[config.mk]
export PLATFORM = asap7
export DESIGN_NAME = seq_mant_mult
export DESIGN_NICKNAME = d
export VERILOG_FILES = /design/src/rtl/mult_pkg.sv /design/src/rtl/rca_nb.sv /design/src/rtl/seq_mant_mult.sv
export SDC_FILE = /design/constraint.sdc
export NUM_CORES = 1
export LEC_CHECK = 0
export ABC_CLOCK_PERIOD_IN_PS = 2970
export BUFFER_PORTS_ARGS = -buffer_cell BUFx2_ASAP7_75t_R
export CORE_MARGIN = 1
export CORE_UTILIZATION = 30
export CORNER = TC
export DETAILED_ROUTE_END_ITERATION = 7
export SKIP_LAST_GASP = 1
export SYNTH_ARGS = -nofsm -noshare
export SYNTH_HDL_FRONTEND = slang
export SYNTH_SLANG_ARGS = --single-unit
[constraint.sdc]
# times in ps, capacitances in fF
create_clock -name clk -period 2970 [get_ports clk]
set_clock_uncertainty 5 [all_clocks]
set_input_delay 445.5 -clock clk [delete_from_list [all_inputs] [get_ports clk]]
set_output_delay 445.5 -clock clk [all_outputs]
set_load 1 [all_outputs]
[src/rtl/mult_pkg.sv]
// Shared definitions for the FP multiply path.
//   state_t    : sequencer states of the mantissa multiplier (2-bit encoding)
//   MANT_W     : default mantissa width including the hidden bit
//   cnt_width(): iteration-counter width for a given mantissa width
package mult_pkg;

  localparam int MANT_W = 24;

  typedef enum logic [1:0] {
    IDLE = 2'd0,
    CALC = 2'd1,
    DONE = 2'd2
  } state_t;

  // Counter must hold 0..w-1. The minimum width is 1 bit, so w=2 still
  // gets a usable counter.
  function automatic int cnt_width(input int w);
    return (w <= 2) ? 1 : $clog2(w);
  endfunction

endpackage

[src/rtl/rca_nb.sv]
// Purely combinational N-bit ripple-carry adder built from a chain of
// 1-bit full-adder cells. The carry-in is tied to 0.
// Ports:
//   x, y : N-bit addends
//   sum  : N-bit sum
//   co   : carry-out of the most significant cell
module rca_nb #(
  parameter int N = 24
) (
  input  logic [N-1:0] x,
  input  logic [N-1:0] y,
  output logic [N-1:0] sum,
  output logic         co
);

  logic [N:0] carry;

  assign carry[0] = 1'b0;

  genvar gi;
  generate
    for (gi = 0; gi < N; gi++) begin : g_fa
      // One full-adder cell: sum and carry from x, y and the incoming carry.
      assign sum[gi]      = x[gi] ^ y[gi] ^ carry[gi];
      assign carry[gi+1]  = (x[gi] & y[gi]) | (carry[gi] & (x[gi] ^ y[gi]));
    end
  endgenerate

  assign co = carry[N];

endmodule

[src/rtl/seq_mant_mult.sv]
// Sequential shift-and-add unsigned mantissa multiplier.
// One partial product is accumulated per cycle on a shared W-bit
// ripple-carry adder; the 2W-bit product takes exactly W cycles.
// Ports:
//   clk, rst_n          : clock, asynchronous active-low reset
//   in_valid, in_ready  : operand handshake (a = multiplicand, b = multiplier)
//   out_valid, out_ready: product handshake, p = a*b (registered, held)
//   busy                : high while the product is being computed
module seq_mant_mult
  import mult_pkg::*;
#(
  parameter int W = MANT_W
) (
  input  logic           clk,
  input  logic           rst_n,
  input  logic           in_valid,
  output logic           in_ready,
  input  logic [W-1:0]   a,
  input  logic [W-1:0]   b,
  output logic           out_valid,
  input  logic           out_ready,
  output logic [2*W-1:0] p,
  output logic           busy
);

  localparam int CNT_W = cnt_width(W);
  localparam logic [CNT_W-1:0] LAST_CNT = CNT_W'(W - 1);

  state_t           state_reg, state_next;
  logic [CNT_W-1:0] cnt_reg;
  logic [W-1:0]     mcand_reg;
  logic [W-1:0]     acc_reg;
  logic [W-1:0]     q_reg;
  logic [2*W-1:0]   p_reg;

  logic [W-1:0]     addend;
  logic [W-1:0]     sum;
  logic             co;
  logic [W-1:0]     acc_next;
  logic [W-1:0]     q_next;
  logic             last_iter;
  logic             accept;

  // Partial product for this iteration is selected by the multiplier LSB.
  assign addend = q_reg[0] ? mcand_reg : '0;

  rca_nb #(.N(W)) u_adder (
    .x   (acc_reg),
    .y   (addend),
    .sum (sum),
    .co  (co)
  );

  // {acc,q} <= {co, sum, q} >> 1: the carry is kept as the new acc MSB and
  // the bit falling out of the sum moves into the top of q.
  assign acc_next  = {co, sum[W-1:1]};
  assign q_next    = {sum[0], q_reg[W-1:1]};
  assign last_iter = (cnt_reg == LAST_CNT);
  assign accept    = in_valid && in_ready;

  always_comb begin
    state_next = state_reg;
    in_ready   = 1'b0;
    out_valid  = 1'b0;
    busy       = 1'b0;
    case (state_reg)
      IDLE: begin
        in_ready = 1'b1;
        if (in_valid) state_next = CALC;
      end
      CALC: begin
        busy = 1'b1;
        if (last_iter) state_next = DONE;
      end
      DONE: begin
        out_valid = 1'b1;
        if (out_ready) state_next = IDLE;
      end
      default: state_next = IDLE;
    endcase
  end

  always_ff @(posedge clk or negedge rst_n) begin
    if (!rst_n) begin
      state_reg <= IDLE;
      cnt_reg   <= '0;
      mcand_reg <= '0;
      acc_reg   <= '0;
      q_reg     <= '0;
      p_reg     <= '0;
    end else begin
      state_reg <= state_next;
      if (state_reg == IDLE && accept) begin
        mcand_reg <= a;
        q_reg     <= b;
        acc_reg   <= '0;
        cnt_reg   <= '0;
      end else if (state_reg == CALC) begin
        acc_reg <= acc_next;
        q_reg   <= q_next;
        if (last_iter) begin
          // Wrap explicitly: W need not be a power of two.
          cnt_reg <= '0;
          p_reg   <= {acc_next, q_next};
        end else begin
          cnt_reg <= cnt_reg + 1'b1;
        end
      end
    end
  end

  assign p = p_reg;

endmodule

======== Yosys cells after proc, flatten, opt, wreduce, memory -nomap -nowiden ========
Cells that the tools add are included.
word-level totals
  register bits ........................... 127
  latch bits .............................. 0
  memory bits (writable) .................. 0
  ROM bits ................................ 0
  bits of input ports ..................... 52
  output and inout port bits .............. 51
  word-level logic and storage cells ...... 152
  memories kept ........................... 0
cells by class
  add/sub/neg operators ................... 1
  multiply operators ...................... 0
  divide/modulo/power cells ............... 0
  order comparisons ....................... 0
  equal/unequal tests ..................... 6
  shift-type cells ........................ 0
  multiplexer cells ....................... 15
  bitwise logic cells ..................... 118
  reductions and logical operators ........ 6
operators by type and width
  operator                                                         number
  24-bit 2-to-1 mux                                                5
  1-bit AND                                                        47
  1-bit bitwise XOR                                                47
  1-bit OR                                                         23
  5-bit 2-to-1 mux                                                 3
  2-bit 2-to-1 mux                                                 3
  2-bit inequality test, second input constant                     3
  2-bit one-hot mux with 3 select lines                            1
  3-bit AND reduction                                              2
  5-bit by 1-bit adder with 5-bit output, second input constant    1
  5-bit == test, second input constant                             1
  1-bit 2-to-1 mux                                                 3
  2-bit by 1-bit == test with 1-bit output, second input constant  1
  2-bit == test, second input constant                             1
  1-bit logical AND                                                2
  2-bit logical NOT                                                1
  2-bit nonzero test                                               1
  1-bit NOT                                                        1

======== Logic depth before layout (Yosys ltp) ========
Gate-level depths: netlist (run 1).
  depth in word-level cells ............... 50
  depth in mapped cells ................... 49
  mapped depth without buffers ............ 48

======== By module ========
Synthesis (run 1) repeated with hierarchy kept, for this count alone.
unflattened totals
  cells, all modules ...................... 630
  area, all modules ....................... 90.673 um^2
by module, submodules not included
  module         instances  cells an instance  area an instance (um^2)  sequential area each (um^2)
  seq_mant_mult  1          559                83.704                   48.143
  rca_nb         1          71                 6.969                    0.000

======== Worst setup path before layout (run 1) ========
OpenSTA, ideal clock, no wires.
  path type ............................... register to register
  start ................................... register q_reg[0]
  end ..................................... register p_reg[46], in the netlist p[46]
  library setup time ...................... 8.3 ps
  arrival ................................. 1066.7 ps
  data required time ...................... 2956.7 ps
  path slack .............................. 1889.9 ps
  cell stages (with the launch flop) ...... 50
  buffers on the path ..................... 1
  period minus slack after synthesis ...... 1080.1 ps
  cells stage by stage .................... DFFASRHQNx1 BUFx2 OR3x1 INVx1 FAx1 INVx1 FAx1 INVx1 FAx1 INVx1 FAx1 INVx1 FAx1 INVx1 FAx1 INVx1 FAx1 INVx1 (+14 left out) FAx1 INVx1 FAx1 INVx1 FAx1 INVx1 FAx1 INVx1 FAx1 INVx1 FAx1 INVx1 FAx1 INVx1 FAx1 FAx1 OR3x1 OA21x2
on the way
  cells in the longest elaborated chain, start to end .. 47
  elaborated cells on any way between the ends .. 92
  classes of those cells .................. 1 x mux; 91 x bitwise
RTL lines
  what                                            RTL line              text
  from (decl)                                     seq_mant_mult.sv:33   logic [W-1:0] q_reg;
  from (signal assigned)                          seq_mant_mult.sv:100  q_reg <= q_next;
  24-bit 2-to-1 mux *                             seq_mant_mult.sv:45   assign addend = q_reg[0] ? mcand_reg : '0;
  1-bit AND or 1-bit bitwise XOR (tied branches)  rca_nb.sv:25          assign carry[gi+1] = (x[gi] & y[gi]) | (carry[gi] & (x[gi] ^ y[gi]));
  1-bit AND                                       rca_nb.sv:25
  1-bit OR                                        rca_nb.sv:25
  1-bit AND                                       rca_nb.sv:25
  1-bit OR                                        rca_nb.sv:25
  1-bit AND                                       rca_nb.sv:25
  1-bit OR                                        rca_nb.sv:25
  (+32 left out)                                  -
  1-bit AND                                       rca_nb.sv:25
  1-bit OR                                        rca_nb.sv:25
  1-bit AND                                       rca_nb.sv:25
  1-bit OR                                        rca_nb.sv:25
  1-bit AND                                       rca_nb.sv:25
  1-bit OR                                        rca_nb.sv:25
  1-bit bitwise XOR *                             rca_nb.sv:24          assign sum[gi] = x[gi] ^ y[gi] ^ carry[gi];
  net sum[23]                                     seq_mant_mult.sv:37   logic [W-1:0] sum;
  to (signal assigned)                            seq_mant_mult.sv:104  p_reg <= {acc_next, q_next};
  to (decl)                                       seq_mant_mult.sv:34   logic [2*W-1:0] p_reg;
The timed path passes the listed nets; every way through them passes the cells marked *.
A chain may end at the register's enable or synchronous reset.

======== Final worst setup path (run 1) ========
Ends and elaborated chain as after synthesis.

==> impl_metrics.tcl, run 1 <==
set metrics [dict create \
    pwr_density_cell_mw_per_mm2 2380 \
    endpoint "p[46]$_DFFE_PN0P_" \
    dieArea_um2 379 \
    ant_nets 0 \
    numPortBuffers 102 \
    die_h_um 19.5 \
    overflow 0 \
    wl_per_cell_um 1.89 \
    num_rows 64 \
    path_max_fanout 11 \
    rr_worst_depth 47 \
    vias_per_cell 6.21 \
    synth_seq_cells 127 \
    finalHoldViolations 0 \
    initial_core_util_pct 30.4 \
    final.setup.tns_ps 0 \
    layout-drive-gt1-share_pct 26.5 \
    cts.sinks 127 \
    htree_levels 4 \
    place_hpwl_mm 1.19 \
    num_io_pins 103 \
    nets 893 \
    fmax_mhz 858 \
    critPathArrivalTime_ps 1235 \
    grt_util_all_layers_pct 6.06 \
    n_antenna_cell 0 \
    synth_seq_area_share_pct 52.6 \
    placed_cell_area_um2 105 \
    path_clk_slew_ps 15 \
    path_class "reg2reg" \
    final_core_util_pct 36.6 \
    min_period_ps 1165 \
    status "finished, final reports clean" \
    slew_violations 0 \
    rsz0062_at_grt "false" \
    final-setup-viol-count 0 \
    cpPeakStageDelay_ps 105 \
    yosys_warnings 1 \
    p_leak_nw 68.6 \
    cp-end-kind "flip-flop" \
    grt_pass1_wl_mm 2.96 \
    drc 0 \
    irDropWorstVdd_mv 0.446 \
    gp_congestion 0.515 \
    largest_reg_flops 48 \
    cp-startpoint "q_reg[0]$_DFFE_PN0P_" \
    min_period_over_period_pct 39.2 \
    clockBufferDepth 2 \
    cp-start-kind "flip-flop" \
    synth_area_um2 91.6 \
    firstDrtPassIters 4 \
    fp.dieW_um 19.5 \
    hold_class "reg2reg" \
    maxCapViolCount 0 \
    syn_to_final_growth_pct 20.4 \
    cts_tree "built" \
    worstReg2RegStart "q_reg[0]$_DFFE_PN0P_" \
    crit_top_cell "FAx1" \
    routed_wl_mm 1.82 \
    synthCells 604 \
    worst_r2r_endpoint "p[46]$_DFFE_PN0P_" \
    cts_hold_buf 0 \
    vias 5951 \
    core-area_um2 301 \
    clock_latency_ps 83 \
    crit_required_ps 3040 \
    cts_buffers 17 \
    avgSynthCellArea_um2 0.152 \
    ctsResizeCount 0 \
    worst_slew_pin_slew_ps 290 \
    postCtsSetupRepairBufs 0 \
    grt_pass1_vias 5567 \
    drt_iter0_drc 227 \
    r2r_setup_slack_ps 1805 \
    synth_cell_types 27 \
    slowest_stage "DFFASRHQNx1" \
    min_path_cells 1 \
    cts_root_buf "BUFx4" \
    max_slew_margin_pct 9.40 \
    fin_area_um2 110 \
    grt_max_degree 75 \
]
-- report_power, final --
group | total (mW) | leakage [nW] | internal [mW] | switching [mW]
Clock | 0.0522 | 7.15 | 0.0311 | 0.0211
Combinational | 0.111 | 40.5 | 0.0506 | 0.0604
Sequential | 0.0986 | 20.9 | 0.0803 | 0.0183
Total | 0.262 | 68.6 | 0.162 | 0.0998
-- worst min-delay path by stage --
stage                          start  slack [ps]           endpoint
2_1_floorplan      p[23]$_DFFE_PN0P_          50  p[23]$_DFFE_PN0P_
3_3_place_gp   q_reg[17]$_DFFE_PN0P_          56  p[16]$_DFFE_PN0P_
3_5_place_dp   q_reg[11]$_DFFE_PN0P_          56  p[10]$_DFFE_PN0P_
4_1_cts        q_reg[17]$_DFFE_PN0P_          51  p[16]$_DFFE_PN0P_
5_1_grt        q_reg[17]$_DFFE_PN0P_          53  p[16]$_DFFE_PN0P_
6_report        q_reg[8]$_DFFE_PN0P_          51   p[7]$_DFFE_PN0P_
-- final cells by class --
| class | count | area (um2) |
|---|---|---|
| fillers | 1502 | 191 |
| flip-flops and latches | 127 | 48.1 |
| multi-input cells | 293 | 33.4 |
| repair buffers | 108 | 7.99 |
| inverters | 144 | 6.34 |
| tie cells | 127 | 5.55 |
| clock buffers | 24 | 4.42 |
| well taps | 128 | 3.73 |
| clock inverters | 8 | 0.642 |
-- routing by layer --
metal	wire length (um)	global-route usage [%]
M2	756	15.0
M3	845	10.9
M4	166	2.25
M5	48	1.75
M6	0	0
M7	0	0
-- kinds of logic after synthesis --
group,after synthesis,share of synthesized area [%]
buffers and inverters,183,10.9
AO/OA/AOI/OAI,176,22.1
flip-flops,127,52.6
AND/OR/NAND/NOR,94,9.23
adder cells (fa/ha/maj),23,5.13
other,1,0.0478
-- synthesized netlist by cell type, drive strengths merged --
library cell	n	area share, %
AND2	1	0.16
AND3	5	0.48
AND4	1	0.11
AO21	31	3.0
AO32	1	0.13
AOI21	45	5.7
BUF	39	4.0
DFFASRHQN	127	53
FA	23	5.1
INV	144	6.9
NAND2	5	0.54
NOR2	53	5.1
OA21	50	5.6
OA222	23	4.4
OAI21	25	3.2
OAI22	1	0.16
OR2	1	0.096
OR3	26	2.5
OR4	1	0.11
OR5	1	0.13
TIEHI	1	0.048
-- cells in the final DEF (no fill, tap or decap) --
| master | n |
|---|---|
| NAND2x2 | 1 |
| BUFx8 | 4 |
| INVx5 | 2 |
| TIEHIx1 | 127 |
| AOI21x1 | 45 |
| AO32x1 | 1 |
| AND3x1 | 5 |
| OA21x2 | 50 |
| AND2x4 | 1 |
| INVx1 | 141 |
| BUFx10 | 17 |
| AND4x1 | 1 |
| FAx1 | 23 |
| OR2x2 | 1 |
| INVx3 | 6 |
| DFFASRHQNx1 | 127 |
| BUFx3 | 6 |
| INVx2 | 3 |
| NAND2x1 | 4 |
| BUFx2 | 103 |
| NOR2x2 | 1 |
| NOR2x1 | 52 |
| BUFx4 | 2 |
| OA222x2 | 23 |
| OR5x1 | 1 |
| OR4x1 | 1 |
| AO21x1 | 31 |
| OR3x1 | 26 |
| OAI22x1 | 1 |
| OAI21x1 | 25 |
-- metrics by stage --
stage          power, mW  setup WS [ps]  hold slack [ps]  cells
2_1_floorplan      0.192           1890             49.8    730
6_report           0.262           1805             50.9    959
3_3_place_gp       0.211           1805             55.7    927
4_1_cts            0.264           1795             51.5    959
3_5_place_dp       0.212           1801             55.7    927
5_1_grt            0.274           1728             53.2    959
-- critical path: cells and delay by family (launching register included) --
| kind | cells | cell delay (ps) |
|---|---|---|
| flip-flops | 1 | 105 |
| AO/OA/AOI/OAI | 1 | 19 |
| buffers and inverters | 21 | 369 |
| adder cells (fa/ha/maj) | 23 | 582 |
| AND/OR/NAND/NOR | 2 | 75 |
(Power assumes the default switching activity.)
==> run 2: changes to the inputs <==
--- a/config.mk
+++ b/config.mk
@@ -5,7 +5,7 @@
 export SDC_FILE = /design/constraint.sdc
 export NUM_CORES = 1
 export LEC_CHECK = 0
-export ABC_CLOCK_PERIOD_IN_PS = 2970
+export ABC_CLOCK_PERIOD_IN_PS = 1137
 export BUFFER_PORTS_ARGS = -buffer_cell BUFx2_ASAP7_75t_R
 export CORE_MARGIN = 1
 export CORE_UTILIZATION = 30
==> constraint.sdc (replaced) <==
# times in ps, capacitances in fF
create_clock -name clk -period 1137 [get_ports clk]
set_clock_uncertainty 5 [all_clocks]
set_input_delay 170.55 -clock clk [delete_from_list [all_inputs] [get_ports clk]]
set_output_delay 170.55 -clock clk [all_outputs]
set_load 1 [all_outputs]
==> run 2 against run 1 <==
Compared with the run above: cell count up 0.42%; critical endpoint unchanged; flip-flop and latch count unchanged; worst setup slack worse by 1800 ps; largest cell class unchanged; non-clock buffer count up 4; critical path type unchanged; wire length down 3.0%; total power rose to 2.6 times the previous value; critical path depth up 1; combinational power rose to 2.7 times the previous value.
==> impl_metrics.tcl, run 2 (synthesized netlist as in run 1, its figures left out) <==
set metrics [dict create \
    timing.hold.ws_ps 51.2 \
    grt_util_all_layers_pct 5.84 \
    crit_required_ps 1206 \
    finalHoldViolations 0 \
    gp_congestion 0.511 \
    min_path_cells 1 \
    drt_iter0_drc 213 \
    fp.dieW_um 19.5 \
    path_class "reg2reg" \
    place_hpwl_mm 1.19 \
    r2r_setup_slack_ps 25 \
    rsz0062_at_grt "true" \
    critPathArrivalTime_ps 1181 \
    die_h_um 19.5 \
    htree_levels 4 \
    dieArea_um2 379 \
    grt_max_degree 75 \
    cts_tree "built" \
    path_max_fanout 4 \
    largest_reg_flops 48 \
    grt_pass1_wl_mm 2.87 \
    final-setup-viol-count 0 \
    final_cells 963 \
    crit_top_cell "FAx1" \
    maxCapViolCount 0 \
    irDropWorstVdd_mv 1.33 \
    cts_hold_buf 0 \
    ant_nets 0 \
    cts_root_buf "BUFx4" \
    status "finished, final reports clean" \
    syn_to_final_growth_pct 20.9 \
    worstReg2RegStart "q_reg[0]$_DFFE_PN0P_" \
    cp-start-kind "flip-flop" \
    vias 5908 \
    clockBufferDepth 2 \
    slew_violations 0 \
    max_slew_margin_pct 22.3 \
    wl_per_cell_um 1.83 \
    grt_pass1_vias 5524 \
    placed_cells 929 \
    layout-drive-gt1-share_pct 26.8 \
    path_clk_slew_ps 15 \
    n_antenna_cell 0 \
    p_leak_nw 69.3 \
    hold_class "reg2reg" \
    fillerInstances 1484 \
    vias_per_cell 6.13 \
    num_rows 64 \
    cts_buffers 17 \
    fmax_mhz 899 \
    firstDrtPassIters 3 \
    rr_worst_depth 48 \
    num_io_pins 103 \
    worst_r2r_endpoint "p[46]$_DFFE_PN0P_" \
    cts.sinks 127 \
    cp-startpoint "q_reg[0]$_DFFE_PN0P_" \
    nets 897 \
    min_period_over_period_pct 97.8 \
    layout_commonest_cell "INVx1" \
    endpoint "p[46]$_DFFE_PN0P_" \
    overflow 0 \
    initial_core_util_pct 30.4 \
    core-area_um2 301 \
    pwr_density_cell_mw_per_mm2 6210 \
    cp-end-kind "flip-flop" \
    final_core_util_pct 36.7 \
    drc 0 \
    mostFrequentLayoutCells "INVx1 (141), DFFASRHQNx1 (127), TIEHIx1 (127), BUFx2 (104), NOR2x1 (52)" \
    placed_cell_area_um2 105 \
    numPortBuffers 102 \
    cpPeakStageDelay_ps 70 \
    worst_slew_pin_slew_ps 249 \
    slowest_stage "DFFASRHQNx1" \
    min_period_ps 1112 \
    clock_latency_ps 84 \
    routed_wl_mm 1.76 \
    fin_area_um2 111 \
]
run 2: cell types whose count changed in the layout (fill, tap and decap cells not counted), sizes merged:
cell / delta
BUF: +5
INV: -1
run 2: what timing repair did:
item / CTS / global route
setup endpoints to repair: 1 / 5
setup buffers: 0 / 2
gates resized for setup: 1 / 0
pin swaps: 1 / 0
run 2: cell type report:
| cell class | instances | area [um2] | share of cell area [%] |
|---|---|---|---|
| clock inverters | 7 | 0.583 | 0.527 |
| flip-flops and latches | 127 | 48.1 | 43.5 |
| well taps | 128 | 3.73 | 3.37 |
| clock buffers | 25 | 4.55 | 4.11 |
| inverters | 144 | 6.34 | 5.73 |
| multi-input cells | 293 | 33.4 | 30.2 |
| repair buffers | 112 | 8.37 | 7.56 |
| tie cells | 127 | 5.55 | 5.02 |
run 2: metrics by stage:
stage / TNS (ps) / power [mW] / setup WS, ps
after floorplan: 0 / 0.502 / 56.9
after global placement: 0 / 0.552 / 9.64
after detailed placement: 0 / 0.554 / 5.73
after CTS: 0 / 0.693 / 11.1
after global routing: -70.9 / 0.718 / -43.2
final: 0 / 0.687 / 25.1
run 2: layer usage:
metal,share of wire [%],wire length (um),up-vias,GRT usage [%]
M4,8.3,146,50,2.12
M1,-,-,2188,-
M7,0,0,-,0
M3,47,829,289,11.1
M5,3.0,53,0,1.73
M2,42,732,3381,13.7
M6,0,0,0,0
run 2: report_power, final:
| part | switching [mW] | internal, mW | leakage, nW | total [mW] |
|---|---|---|---|---|
| sequential | 0.0449 | 0.210 | 20.9 | 0.255 |
| clock | 0.0543 | 0.0834 | 7.30 | 0.138 |
| combinational | 0.160 | 0.134 | 41.1 | 0.295 |
run 2: critical path, delay by kind of cell, from the launching register on:
kind                       cells  cell delay (ps)
adders and majority gates     23              567
DFF                            1               70
and+or+nand+nor                2               62
AOI/OAI and AO/OA              1               18
buffers and inverters         22              379
run 2: worst min-delay path by stage:
stage                                    to  slack [ps]             startpoint
after detailed placement  p[23]$_DFFE_PN0P_          52      p[23]$_DFFE_PN0P_
final                     p[16]$_DFFE_PN0P_          51  q_reg[17]$_DFFE_PN0P_
after floorplan           p[23]$_DFFE_PN0P_          50      p[23]$_DFFE_PN0P_
after global placement    p[23]$_DFFE_PN0P_          52      p[23]$_DFFE_PN0P_
after CTS                 p[23]$_DFFE_PN0P_          52      p[23]$_DFFE_PN0P_
after global routing      p[23]$_DFFE_PN0P_          53      p[23]$_DFFE_PN0P_
==> run 3: changes to the inputs <==
--- a/config.mk
+++ b/config.mk
@@ -5,7 +5,7 @@
 export SDC_FILE = /design/constraint.sdc
 export NUM_CORES = 1
 export LEC_CHECK = 0
-export ABC_CLOCK_PERIOD_IN_PS = 1137
+export ABC_CLOCK_PERIOD_IN_PS = 950
 export BUFFER_PORTS_ARGS = -buffer_cell BUFx2_ASAP7_75t_R
 export CORE_MARGIN = 1
 export CORE_UTILIZATION = 30
@@ -15,3 +15,4 @@
 export SYNTH_ARGS = -nofsm -noshare
 export SYNTH_HDL_FRONTEND = slang
 export SYNTH_SLANG_ARGS = --single-unit
+export TNS_END_PERCENT = 100
==> constraint.sdc (replaced) <==
# times in ps, capacitances in fF
create_clock -name clk -period 950 [get_ports clk]
set_clock_uncertainty 5 [all_clocks]
set_input_delay 142.5 -clock clk [delete_from_list [all_inputs] [get_ports clk]]
set_output_delay 142.5 -clock clk [all_outputs]
set_load 1 [all_outputs]
==> run 3 against run 2 <==
Compared with the run above: the run now ends with setup timing unresolved; clock power increased by 19%; global-route usage up 0.10 points; cell count grew 0.73%; worst hold slack lost 0.62 ps; die area stayed put; sequential power increased by 19%; highest routed layer unchanged; first-iteration DRC count shrank 21%; cell area increased by 0.66%.
==> impl_metrics.tcl, run 3 (synthesized netlist as in run 1, its figures left out) <==
set metrics [dict create \
    grt_util_all_layers_pct 5.95 \
    numPortBuffers 102 \
    final_core_util_pct 37.0 \
    cpPeakStageDelay_ps 72 \
    clock_latency_ps 84 \
    num_rows 64 \
    multiInputGateArea_um2 33.4 \
    fmax_mhz 902 \
    drt_iter0_drc 168 \
    layout_commonest_cell "INVx1" \
    worst_slew_pin_slew_ps 320 \
    final-setup-viol-count 10 \
    overflow 0 \
    num_io_pins 103 \
    initial_core_util_pct 30.4 \
    drc 0 \
    max_slew_margin_pct 0.00215 \
    slowest_stage "DFFASRHQNx1" \
    finalHoldViolations 0 \
    cts_root_buf "BUFx4" \
    min_period_ps 1108 \
    vias 5973 \
    syn_to_final_growth_pct 21.7 \
    layout_setup_ws_ps -158 \
    place_hpwl_mm 1.18 \
    gp_congestion 0.511 \
    pwr_density_cell_mw_per_mm2 7510 \
    grt_max_degree 75 \
    path_clk_slew_ps 15 \
    critPathArrivalTime_ps 1178 \
    worstReg2RegStart "q_reg[0]$_DFFE_PN0P_" \
    die_h_um 19.5 \
    cp-start-kind "flip-flop" \
    path_class "reg2reg" \
    cts.sinks 127 \
    core-area_um2 301 \
    path_max_fanout 4 \
    rsz0062_at_grt "true" \
    cp-end-kind "flip-flop" \
    fillerInstances 1501 \
    grt_pass1_wl_mm 2.89 \
    wl_per_cell_um 1.85 \
    mostFrequentLayoutCells "INVx1 (141), DFFASRHQNx1 (127), TIEHIx1 (127), BUFx2 (105), NOR2x1 (52)" \
    p_leak_nw 70.3 \
    largest_reg_flops 48 \
    htree_levels 4 \
    totalPowerFinal_mw 0.836 \
    cts_tree "built" \
    register_area_um2 48.1 \
    status "finished with violations" \
    place_ws_ps -185 \
    dieArea_um2 379 \
    clockBufferDepth 2 \
    grt_pass1_vias 5377 \
    irDropWorstVdd_mv 1.92 \
    slew_violations 0 \
    min_period_over_period_pct 117 \
    cts_hold_buf 0 \
    n_antenna_cell 0 \
    hold_class "reg2reg" \
    nets 906 \
    fp.dieW_um 19.5 \
    maxCapViolCount 0 \
    crit_top_cell "FAx1" \
    cp-startpoint "q_reg[0]$_DFFE_PN0P_" \
    worstHoldStart "q_reg[8]$_DFFE_PN0P_" \
    ant_nets 0 \
    cts_buffers 17 \
    routed_wl_mm 1.80 \
    crit_required_ps 1020 \
    timing.hold.ws_ps 50.5 \
    vias_per_cell 6.16 \
    violations "setup timing" \
    layout-drive-gt1-share_pct 27.4 \
    firstDrtPassIters 3 \
]
## run 3: worst max-delay path, delay by kind of cell (launching register included)
kind                       cells  cell delay [ps]
and+or+nand+nor                2               61
DFF                            1               72
adders and majority gates     23              565
AOI/OAI and AO/OA              1               19
buffers and inverters         22              375
## run 3: per-stage QoR
step                instances  TNS (ps)  cell area, um2
CTS                       969     -1071             111
floorplan                 730      -640            97.1
global placement          938     -1158             106
finish                    970      -948             111
global route              970     -1701             111
detailed placement        938     -1221             106
## run 3: what timing repair did
action,CTS,global route
endpoints found under the setup margin,12,14
gates resized for setup,3,0
pin swaps,1,1
setup buffers,1,1
hold endpoints to repair,0,0
## run 3: worst paths after layout
kind	to	slack, ps	depth (start not counted)
hold reg to reg	p[7]$_DFFE_PN0P_	51	1
setup reg to reg	p[46]$_DFFE_PN0P_	-158	48
max in group asynchronous	p[25]$_DFFE_PN0P_	702	2
hold / removal	p[7]$_DFFE_PN0P_	51	1
setup / recovery	p[46]$_DFFE_PN0P_	-158	48
min in group asynchronous	p[4]$_DFFE_PN0P_	78	1
## run 3: report_power, final
part           internal (mW)  total (mW)  switching [mW]
sequential             0.251       0.304          0.0532
clock                  0.102       0.164          0.0620
combinational          0.172       0.368           0.196
total                  0.525       0.836           0.311
## run 3: layer usage
| layer | vias up | wire, um | track usage, % |
|---|---|---|---|
| M7 | - | 0 | 0 |
| M6 | 0 | 0 | 0 |
| M5 | 0 | 43 | 1.35 |
| M4 | 52 | 150 | 2.21 |
| M3 | 294 | 823 | 10.8 |
| M2 | 3423 | 779 | 15.0 |
| M1 | 2204 | - | - |
## run 3: cell type report
class	instances	area share (%)
clock buffers	27	4.31
inverters	144	5.69
well taps	128	3.35
clock inverters	3	0.222
multi-input cells	293	30.0
tie cells	127	4.99
repair buffers	121	8.24
flip-flops and latches	127	43.2
